===== src/rtl/mult_pkg.sv =====
// ============================================================================
// Module   : mult_pkg
// Purpose  : Shared definitions for the HI/LO multiply sequencer: the FSM state
//            encoding, the default operand width and the iteration-counter
//            width helper.
// Revision : 1.0 - initial release
// ============================================================================
`default_nettype none

package mult_pkg;

  // Default operand width. HI and LO are each this wide.
  localparam int MULT_DATA_W = 32;

  // Sequencer states.
  typedef enum logic [1:0] {
    IDLE = 2'd0,
    RUN  = 2'd1,
    FIX  = 2'd2
  } state_e;

  // The counter must hold values 0..width-1 with headroom for the increment
  // performed on the final iteration.
  function automatic int cnt_width(input int width);
    return $clog2(width) + 1;
  endfunction

  localparam int MULT_CNT_W = cnt_width(MULT_DATA_W);

endpackage : mult_pkg

`default_nettype wire


===== src/rtl/mult_datapath.sv =====
// ============================================================================
// Module   : mult_datapath
// Purpose  : Radix-2 shift-add datapath for the multiply sequencer. Holds the
//            accumulator, shifted multiplicand, shifted multiplier, the result
//            sign and the architectural HI/LO pair.
// Ports    : clk_i          - system clock
//            rst_ni         - synchronous reset, active low
//            load_i         - latch operand magnitudes, clear accumulator
//            step_i         - perform one shift-add iteration
//            commit_i       - write (optionally negated) accumulator to HI/LO
//            sign_i         - operands are signed (MULT) when high
//            src_a_i        - multiplicand
//            src_b_i        - multiplier
//            mplier_last_o  - multiplier becomes zero after the current shift
//            hi_o / lo_o    - product words
// Revision : 1.0 - initial release
// ============================================================================
`default_nettype none

module mult_datapath
  import mult_pkg::*;
#(
  parameter int DATA_W = MULT_DATA_W
) (
  input  logic              clk_i,
  input  logic              rst_ni,
  input  logic              load_i,
  input  logic              step_i,
  input  logic              commit_i,
  input  logic              sign_i,
  input  logic [DATA_W-1:0] src_a_i,
  input  logic [DATA_W-1:0] src_b_i,
  output logic              mplier_last_o,
  output logic [DATA_W-1:0] hi_o,
  output logic [DATA_W-1:0] lo_o
);

  localparam int PROD_W = 2 * DATA_W;

  logic [PROD_W-1:0] acc_q,    acc_d;
  logic [PROD_W-1:0] mcand_q,  mcand_d;
  logic [DATA_W-1:0] mplier_q, mplier_d;
  logic              neg_q,    neg_d;
  logic [DATA_W-1:0] hi_q,     hi_d;
  logic [DATA_W-1:0] lo_q,     lo_d;

  logic [DATA_W-1:0] a_mag;
  logic [DATA_W-1:0] b_mag;
  logic [PROD_W-1:0] result;

  // Magnitudes only for signed operands. The most-negative value negates to
  // itself, which read as unsigned is exactly its magnitude.
  assign a_mag  = (sign_i && src_a_i[DATA_W-1]) ? -src_a_i : src_a_i;
  assign b_mag  = (sign_i && src_b_i[DATA_W-1]) ? -src_b_i : src_b_i;
  assign result = neg_q ? -acc_q : acc_q;

  // Looks at the multiplier as it will be after this cycle's shift.
  assign mplier_last_o = (mplier_q[DATA_W-1:1] == '0);

  always_comb begin
    acc_d    = acc_q;
    mcand_d  = mcand_q;
    mplier_d = mplier_q;
    neg_d    = neg_q;
    hi_d     = hi_q;
    lo_d     = lo_q;
    // Load has priority so that a restart discards any in-flight work.
    if (load_i) begin
      acc_d    = '0;
      mcand_d  = {{DATA_W{1'b0}}, a_mag};
      mplier_d = b_mag;
      neg_d    = sign_i & (src_a_i[DATA_W-1] ^ src_b_i[DATA_W-1]);
    end else if (step_i) begin
      if (mplier_q[0]) begin
        acc_d = acc_q + mcand_q;
      end
      mcand_d  = mcand_q << 1;
      mplier_d = mplier_q >> 1;
    end else if (commit_i) begin
      {hi_d, lo_d} = result;
    end
  end

  always_ff @(posedge clk_i) begin
    if (!rst_ni) begin
      acc_q    <= '0;
      mcand_q  <= '0;
      mplier_q <= '0;
      neg_q    <= 1'b0;
      hi_q     <= '0;
      lo_q     <= '0;
    end else begin
      acc_q    <= acc_d;
      mcand_q  <= mcand_d;
      mplier_q <= mplier_d;
      neg_q    <= neg_d;
      hi_q     <= hi_d;
      lo_q     <= lo_d;
    end
  end

  assign hi_o = hi_q;
  assign lo_o = lo_q;

endmodule : mult_datapath

`default_nettype wire


===== src/rtl/mult_sequencer.sv =====
// ============================================================================
// Module   : mult_sequencer
// Purpose  : Iterative MULT/MULTU sequencer owning the HI/LO register pair.
//            Runs a radix-2 shift-add multiply and stalls MFHI/MFLO reads
//            while a multiply is in flight.
// Config   : MULT_EARLY_TERM_EN - when defined, the multiply finishes as soon
//            as the remaining multiplier bits are all zero.
// Ports    : clk_i        - system clock, rising edge
//            rst_ni       - synchronous reset, active low
//            start_mult_i - start strobe (restarts if already running)
//            mult_sign_i  - 1 = MULT (signed), 0 = MULTU
//            src_a_i      - multiplicand (rs)
//            src_b_i      - multiplier (rt)
//            hilo_rd_i    - MFHI/MFLO in decode
//            busy_o       - multiply in flight (registered)
//            done_o       - one-cycle pulse after HI/LO update (registered)
//            stall_o      - hilo_rd_i & busy_o (combinational)
//            hi_o / lo_o  - product words (registered)
// Revision : 1.0 - initial release
// ============================================================================
`default_nettype none

module mult_sequencer
  import mult_pkg::*;
#(
  parameter int DATA_W = MULT_DATA_W
) (
  input  logic              clk_i,
  input  logic              rst_ni,
  input  logic              start_mult_i,
  input  logic              mult_sign_i,
  input  logic [DATA_W-1:0] src_a_i,
  input  logic [DATA_W-1:0] src_b_i,
  input  logic              hilo_rd_i,
  output logic              busy_o,
  output logic              done_o,
  output logic              stall_o,
  output logic [DATA_W-1:0] hi_o,
  output logic [DATA_W-1:0] lo_o
);

  localparam int CNT_W = cnt_width(DATA_W);
  localparam logic [CNT_W-1:0] LAST_ITER = CNT_W'(DATA_W - 1);

`ifdef MULT_EARLY_TERM_EN
  localparam bit EARLY_TERM = 1'b1;
`else
  localparam bit EARLY_TERM = 1'b0;
`endif

  state_e           state_q, state_d;
  logic [CNT_W-1:0] count_q, count_d;
  logic             busy_q,  busy_d;
  logic             done_q,  done_d;

  logic load;
  logic step;
  logic commit;
  logic mplier_last;
  logic last_iter;

  // The final RUN iteration is either the fixed one, or (with early
  // termination) the one that shifts out the last set multiplier bit.
  assign last_iter = (count_q == LAST_ITER) || (EARLY_TERM && mplier_last);

  always_comb begin
    state_d = state_q;
    count_d = count_q;
    busy_d  = busy_q;
    done_d  = 1'b0;
    load    = 1'b0;
    step    = 1'b0;
    commit  = 1'b0;

    unique case (state_q)
      IDLE: begin
      end
      RUN: begin
        step    = 1'b1;
        count_d = count_q + 1'b1;
        if (last_iter) begin
          state_d = FIX;
        end
      end
      FIX: begin
        commit  = 1'b1;
        busy_d  = 1'b0;
        done_d  = 1'b1;
        state_d = IDLE;
      end
      default: begin
        state_d = IDLE;
        busy_d  = 1'b0;
      end
    endcase

    // A start in any state (re)loads operands and suppresses the commit of
    // the operation it replaces.
    if (start_mult_i) begin
      load    = 1'b1;
      step    = 1'b0;
      commit  = 1'b0;
      done_d  = 1'b0;
      busy_d  = 1'b1;
      count_d = '0;
      state_d = RUN;
    end
  end

  always_ff @(posedge clk_i) begin
    if (!rst_ni) begin
      state_q <= IDLE;
      count_q <= '0;
      busy_q  <= 1'b0;
      done_q  <= 1'b0;
    end else begin
      state_q <= state_d;
      count_q <= count_d;
      busy_q  <= busy_d;
      done_q  <= done_d;
    end
  end

  mult_datapath #(
    .DATA_W (DATA_W)
  ) u_datapath (
    .clk_i         (clk_i),
    .rst_ni        (rst_ni),
    .load_i        (load),
    .step_i        (step),
    .commit_i      (commit),
    .sign_i        (mult_sign_i),
    .src_a_i       (src_a_i),
    .src_b_i       (src_b_i),
    .mplier_last_o (mplier_last),
    .hi_o          (hi_o),
    .lo_o          (lo_o)
  );

  assign busy_o  = busy_q;
  assign done_o  = done_q;
  assign stall_o = hilo_rd_i & busy_q;

endmodule : mult_sequencer

`default_nettype wire


===== config.mk =====
export PLATFORM = asap7
export DESIGN_NAME = mult_sequencer
export DESIGN_NICKNAME = d
export VERILOG_FILES = /design/src/rtl/mult_pkg.sv /design/src/rtl/mult_datapath.sv /design/src/rtl/mult_sequencer.sv
export SDC_FILE = /design/constraint.sdc
export NUM_CORES = 1
export LEC_CHECK = 0
export ABC_AREA = 1
export BUFFER_PORTS_ARGS = -buffer_cell BUFx2_ASAP7_75t_R
export CAP_MARGIN = 10
export CORE_AREA = 1 1 22.3 22.5
export CORNER = BC
export CTS_CLUSTER_DIAMETER = 15
export CTS_CLUSTER_SIZE = 24
export DETAILED_ROUTE_END_ITERATION = 12
export DIE_AREA = 0 0 23.3 23.5
export HOLD_SLACK_MARGIN = 6.0
export MAX_ROUTING_LAYER = M5
export PLACE_DENSITY = 0.88
export SYNTH_ARGS = -nofsm -noshare
export SYNTH_HDL_FRONTEND = slang
export SYNTH_SLANG_ARGS = --single-unit

===== constraint.sdc =====
# times in ps, capacitances in fF
create_clock -name clk_i -period 350 [get_ports clk_i]
set_input_delay 70 -clock clk_i [delete_from_list [all_inputs] [get_ports clk_i]]
set_output_delay 70 -clock clk_i [all_outputs]
set_load 1 [all_outputs]

Yosys cells after proc, flatten, opt, wreduce, memory -nomap -nowiden
Index checks and enable logic that the tools add are counted.
- word-level logic and storage cells: 59
- input bits: 69
- bits in registers: 235
- output and inout port bits: 67
- multiplexer cells: 17
- reductions and logical operators: 11
- bitwise operators: 7
- eq/ne operators: 7
- add/subtract/negate cells: 5
- operators by type and width (operator ; count):
    32-bit 2-to-1 mux ; 6
    64-bit adder ; 1
    64-bit 2-to-1 mux ; 1
    32-bit negation ; 2
    64-bit negation ; 1
    1-bit 2-to-1 mux ; 8
    6-bit by 1-bit adder with 6-bit output, second input constant ; 1
    6-bit by 5-bit == test with 1-bit output, second input constant ; 1
    2-bit AND reduction ; 3
    2-bit OR reduction ; 3
    2-bit inequality test, second input constant ; 2
    1-bit inverter ; 4
    2-bit one-hot mux with 2 select lines ; 1
    3-bit inequality test, second input constant ; 1
    3-bit AND reduction ; 1
    1-bit AND ; 2
    2-bit by 1-bit == test with 1-bit output, second input constant ; 1
    2-bit == test, second input constant ; 1
    1-bit logical AND ; 2
    2-bit logical NOT ; 1
    2-bit 2-to-1 mux ; 1
    2-bit by 1-bit inequality test with 1-bit output, second input constant ; 1
    2-bit nonzero test ; 1
    1-bit XOR ; 1

Logic depth before layout (Yosys ltp)
Gate-level depths: netlist (run 1).
- depth in word-level cells: 5
- gate-level depth with buffers: 14
- depth with buffers taken out: 13

By module
From an unflattened synthesis (run 1), not the netlist that was laid out.
- cells, all modules: 2707
- area, all modules: 304.080 um2
- modules (own cells, without submodules) (module ; sequential area each (um2) ; instances ; area an instance (um2) ; cells each):
    mult_datapath ; 65.610 ; 1 ; 296.659 ; 2653
    mult_sequencer ; 2.916 ; 1 ; 7.421 ; 54

Worst setup path before layout (run 1)
No wires, ideal clock.
- path kind: flip-flop to flip-flop
- from: reg u_datapath.acc_q[0]
- to: reg u_datapath.acc_q[52]
- period minus slack after synthesis: 246.1 ps
- path slack: 103.9 ps
- buffers on the path: 0
- cell stages (with the launch flop): 13
- data required time: 334.8 ps
- arrival time: 230.9 ps
- setup time: 15.2 ps
- cell sequence: DFFHQNx1 > NOR2x1 > FAx1 > INVx1 > NAND2x1 > AOI21x1 > NAND2x1 > AOI21x1 > AOI21x1 > NOR2x1 > NOR2x1 > AOI21x1 > AOI21x1
- cells in the longest elaborated chain, start to end: 1
- ends and longest elaborated chain (what ; RTL line ; text):
    start, declared ; mult_datapath.sv:40 ; logic [PROD_W-1:0] acc_q, acc_d;
    start signal, assigned ; mult_datapath.sv:86 ; acc_q <= '0;
    start signal, assigned ; mult_datapath.sv:93 ; acc_q <= acc_d;
    64-bit adder ; mult_datapath.sv:75 ; acc_d = acc_q + mcand_q;
Every way passes these cells.
A chain may end at the register's enable or synchronous reset.

Worst setup path in the final report (run 1)
- from: reg u_datapath.acc_q[1]
- to: reg u_datapath.acc_q[52]
The elaborated chain is that of the path after synthesis.

==> results of run 1 <==
per-stage QoR:
stage | utilization (%) | instance area (um2) | setup slack [ps]
global route | 68.3 | 309 | 68.5
finish | 68.3 | 309 | 76.1
floorplan | - | 300 | 104
detailed placement | 67.4 | 305 | 62.1
CTS | 68.3 | 309 | 79.0
global placement | 67.4 | 305 | 65.9
cells by family (layout without fill, tap and decap cells):
family / Yosys count / in the layout / synth area share, %
AOI/OAI and AO/OA: 939 / 939 / 34.3
xor gates and xnor gates: 159 / 159 / 8.56
adders and majority gates: 25 / 25 / 1.12
buffers and inverters: 565 / 604 / 10.3
DFF: 235 / 235 / 22.9
and+or+nand+nor: 719 / 719 / 22.9
critical path: cells and delay by family (launching register included):
family / cells / cell delay [ps]
AOI/OAI and AO/OA: 5 / 81
adders and majority gates: 1 / 24
buffers and inverters: 2 / 41
DFF: 1 / 48
and+or+nand+nor: 4 / 64
registers in the layout, summed over array words and instances (netlist names):
register / flops
u_datapath.hi_o: 32
count_q: 6
u_datapath.lo_o: 32
busy_o: 1
u_datapath.mcand_q: 64
u_datapath.mplier_q: 32
u_datapath.neg_q: 1
done_o: 1
u_datapath.acc_q: 64
state_q: 2
path summary, 6_finish.rpt:
| path | endpoint | slack, ps | cells past startpoint |
|---|---|---|---|
| setup / recovery | u_datapath.acc_q[52] | 76 | 12 |
| hold / removal | u_datapath.mcand_q[24] | 25 | 3 |
| setup reg to reg | u_datapath.acc_q[52] | 76 | 12 |
| hold reg to reg | u_datapath.mcand_q[63] | 44 | 1 |
per-layer routing:
| metal | share of wire, % | wire length (um) | GRT usage, % |
|---|---|---|---|
| M2 | 33 | 2210 | 31.7 |
| M6 | 0 | 0 | - |
| M4 | 9.2 | 608 | 1.82 |
| M7 | 0 | 0 | - |
| M3 | 54 | 3550 | 32.6 |
| M5 | 3.7 | 245 | 3.24 |
final cells by class:
class                   count  area, um2
inverters                 430       19.1
multi-input cells        1842        201
repair buffers            159       12.2
fillers                  2239        143
clock buffers              14       4.17
well taps                 158       4.61
flip-flops and latches    235       68.5
clock inverters             1      0.146
layout by cell type (no fill, tap or decap), types with 57 or more instances in the layout:
cell      synthesis  layout
AOI21x1         323     323
DFFHQNx1        235     235
NAND2x1         199     199
AND3x1           58      57
XOR2x2          108     108
BUFx2            93     135
INVx1           416     413
NOR2x1          209     209
OA21x2          235     235
AND2x2          116     116
AO21x1          166     166
OAI21x1         146     146
power groups by stage:
stage / Sequential [mW] / Clock, mW / Combinational [mW]
after global placement: 1.11 / 0 / 0.423
after CTS: 1.08 / 0.691 / 0.430
after global routing: 1.08 / 0.718 / 0.450
after floorplan: 1.10 / 0 / 0.375
after detailed placement: 1.11 / 0 / 0.429
final: 1.08 / 0.692 / 0.434
==> results.yml, run 1 <==
status:
  outcome: "finished clean"
cts:
  numCtsBuffers: 13
  cts.reportedPaths.clkPinSlew_ps: 16
  cts_hold_buf: 0
  cts_setup_buffers: 0
  cts_resized: 0
  cts_tree: "done"
  htreeDepth: 1
  worstSkewPairLatency_ps: 65
  clk_path_buf_depth: 3
  clock-root-buffer: "BUFx8"
  cts.sinks: 235
setup_path:
  critPathSlowestCell: "DFFHQNx1"
  cp_max_fo: 4
  arrival_ps: 326
  critPathMostFrequentCell: "AOI21x1"
  cp_data_required_time_ps: 402
  crit_path_start: "u_datapath.acc_q[1]"
  crit_type: "reg2reg"
  cpPeakStageDelay_ps: 48
  path_cells: "INVx1, FAx1, INVx1, NAND2x1, AOI21x1, NAND2x1, AOI21x1, AOI21x1, NOR2x1, NOR2x1, AOI21x1, AOI21x1"
  end_kind: "flop"
  reg2reg_from: "u_datapath.acc_q[1]"
  startpoint_type: "flop"
detailed_routing:
  wl_um: 6610
  drc_errors: 0
  first_pass_iters: 4
  vias: 22100
  first_iter_violations: 322
  ant_nets: 0
  wl_per_cell_um: 2.33
  vias_per_cell: 7.77
logic_synthesis:
  ys.flop_type: "DFFHQNx1"
  synth_most_common_cell: "INVx1"
  syn_avg_cell_area_um2: 0.113
  ys_types: 44
  synth_area_leaders: "DFFHQNx1, AOI21x1, OA21x2, NOR2x1, INVx1"
  synth_top_cell_by_area: "DFFHQNx1"
  yosysTopAreaCellShare_pct: 22.9
  ys_top_cells_by_count: "INVx1, AOI21x1, DFFHQNx1, OA21x2, NOR2x1"
  synth-seq-cells: 235
  synth_fp_nets: 2712
  ys_async_sr_fraction_pct: 0
  synth_seq_area_share_pct: 22.9
  yosys_warnings: 1
  syn-instance-count: 2642
  netlist_area_um2: 300
final_layout:
  layout-drive-gt1-share_pct: 29.8
  nets: 2751
  area_growth_pct: 3.16
  n_antenna_cell: 0
  fin_cells: 2839
global_routing:
  grt_pass1_wl_um: 10400
  grt_max_degree: 86
  overflow: 0
  grt_pass1_vias: 20600
  grt.total_usage_pct: 18.8
die:
  fp.dieH_um: 23.5
  core_area_um2: 453
  die_w_um: 23.3
  boundaryPins: 136
  start_util_pct: 66.2
  core.rowCount: 79
  die_area_um2: 548
timing:
  worst_pin_slew_ps: 175
  fmax_ghz: 3.65
  holdWs_ps: 25.4
  relSlewSlack_pct: 45.4
  fin_crit_sh_pct: 78.3
  slew_violations: 0
  finalCriticalPeriod_ps: 274
  tns_ps: 0
  grt_setup_unrepaired: "no"
  hold_viol: 0
  fin_skew_ps: 7.86
  setup_viol_count_final: 0
run:
  cap_violations: 0
power:
  p_leak_nw: 212
  power_frac_comb_pct: 19.7
  sw_frac_of_total_pct: 28.7
  power_mw: 2.20
  power.density_nw_per_um2: 7130
  power_frac_clock_pct: 31.4
  p_seq_share_pct: 48.9
  peakVddDrop_mv: 10.8
  internal-power_mw: 1.57
  p_switching_mw: 0.633
min_path:
  hp-start: "src_a_i[24]"
  hold_path.class: "in2reg"
placement:
  hpwl_um: 5460
  port_buffers: 135
  gp_congestion: 0.727
  dp.cells: 2824
Power figures use the tool's default switching activity.
==> inputs of run 2 (changes only) <==
CORE_AREA = 1 1 23 23.2   (was 1 1 22.3 22.5)
DIE_AREA = 0 0 24 24.2   (was 0 0 23.3 23.5)
PLACE_DENSITY = 0.83   (was 0.88)
clock period = 280 ps   (was 350 ps; I/O delays follow)
==> run 2 against run 1 <==
  * Wire length rose by 5.7%
  * Via count increased by 2.5%
  * Power is 26% higher
  * First-iteration DRC count up 28%
  * Flip-flop and latch count unchanged
  * Critical path depth shrank 1
  * Cell area rose by 1.7%
  * Utilization fell by 2.7 points
  * Maximum frequency up 4.1%
  * Largest power group unchanged
==> results.yml, run 2 (synthesis gave the netlist of run 1 again) <==
status:
  outcome: "finished clean"
final_layout:
  n_antenna_cell: 0
  reg.largest.list: "u_datapath.acc_q: 64 flops, u_datapath.mcand_q: 64 flops"
  layout-drive-gt1-share_pct: 31.3
  nets: 2809
  layout_common_cells: "INVx1, AOI21x1, OA21x2, DFFHQNx1, NOR2x1"
  final_common_cell: "INVx1"
  nFillCells: 2437
  area_growth_pct: 4.95
  multi_input_area_um2: 201
  fin_cells: 2901
  regArea_um2: 68.5
timing:
  hold_viol: 0
  fmax_ghz: 3.80
  setup_viol_count_final: 0
  relSlewSlack_pct: 39.0
  slew_violations: 0
  finalCriticalPeriod_ps: 263
  fin_crit_sh_pct: 94.0
  fin_skew_ps: 8.43
  tns_ps: 0
  grt_setup_unrepaired: "no"
  fin_ws_ps: 16.8
  worst_pin_slew_ps: 195
detailed_routing:
  wl_um: 6990
  drc_errors: 0
  m4_length_um: 634
  vias_per_cell: 7.80
  m2_length_um: 2390
  wl_per_cell_um: 2.41
  first_iter_violations: 412
  route.m3.wl_um: 3720
  first_pass_iters: 4
  vias: 22600
  ant_nets: 0
placement:
  dp.cells: 2886
  preCtsSetupSlack_ps: 22.8
  hpwl_um: 5740
  port_buffers: 135
  gp_congestion: 0.713
die:
  start_util_pct: 62.5
  core.rowCount: 81
  die_w_um: 24
  core_area_um2: 479
  die_area_um2: 581
  boundaryPins: 136
  fp.dieH_um: 24.2
setup_path:
  end_kind: "flop"
  startpoint_type: "flop"
  reg2reg_from: "u_datapath.acc_q[0]"
  crit_path_start: "u_datapath.acc_q[0]"
  arrival_ps: 312
  cp_data_required_time_ps: 329
  crit_type: "reg2reg"
  cp_max_fo: 5
global_routing:
  grt_pass1_wl_um: 10800
  grt_pass1_vias: 21000
  overflow: 0
  grt_max_degree: 86
  grt.total_usage_pct: 18.5
cts:
  cts_setup_buffers: 0
  clock-root-buffer: "BUFx8"
  cts.reportedPaths.clkPinSlew_ps: 16
  cts_resized: 0
  clk_path_buf_depth: 3
  htreeDepth: 1
  cts_hold_buf: 0
  numCtsBuffers: 13
  cts.sinks: 235
  worstSkewPairLatency_ps: 66
  cts_tree: "done"
power:
  peakVddDrop_mv: 11.4
  power.density_nw_per_um2: 8810
  p_leak_nw: 220
run:
  cap_violations: 0
min_path:
  hp-start: "src_b_i[25]"
  hold_path.class: "in2reg"
-- run 2: critical path: stages (launching register included) --
cell      delay, ps
DFFHQNx1         40
BUFx3            19
NAND2x1          13
NOR2x1           21
NAND2x2          21
NOR2x2           19
NAND3x2          23
NOR2x2           16
NAND3x1          18
AOI21x1          17
XOR2x2           28
AOI21x1           9
-- run 2: layout make-up --
type / count / share of cell area (%)
clock buffers: 14 / 1.33
inverters: 430 / 6.07
clock inverters: 1 / 0.0463
multi-input cells: 1842 / 63.7
flip-flops and latches: 235 / 21.8
well taps: 162 / 1.50
repair buffers: 217 / 5.56
-- run 2: final timing paths --
path / to / slack [ps] / depth (start not counted)
worst min-delay path: u_datapath.mplier_q[25] / 15 / 3
worst max register to register: u_datapath.hi_o[23] / 17 / 11
worst min register to register: u_datapath.mcand_q[63] / 45 / 1
worst max-delay path: u_datapath.hi_o[23] / 17 / 11
-- run 2: through the flow --
stage          utilization, %  area (um2)  power, mW  hold WS [ps]
2_1_floorplan               -         300       1.85          38.7
3_3_place_gp             64.7         310       1.93          43.0
3_5_place_dp             64.7         310       1.93          44.3
4_1_cts                  65.6         315       2.77          11.6
5_1_grt                  65.6         315       2.82          11.1
6_report                 65.6         315       2.77          14.6
-- run 2: metal layers --
layer  share of wire [%]  track usage [%]
M2                    34             31.4
M3                    53             32.2
M4                   9.1             1.56
M5                   3.5             3.08
M6                     0                -
M7                     0                -
-- run 2: where the power goes --
group / internal [mW] / total (mW) / switching (mW)
logic: 0.234 / 0.557 / 0.323
registers: 1.31 / 1.34 / 0.0347
clock network: 0.427 / 0.872 / 0.444
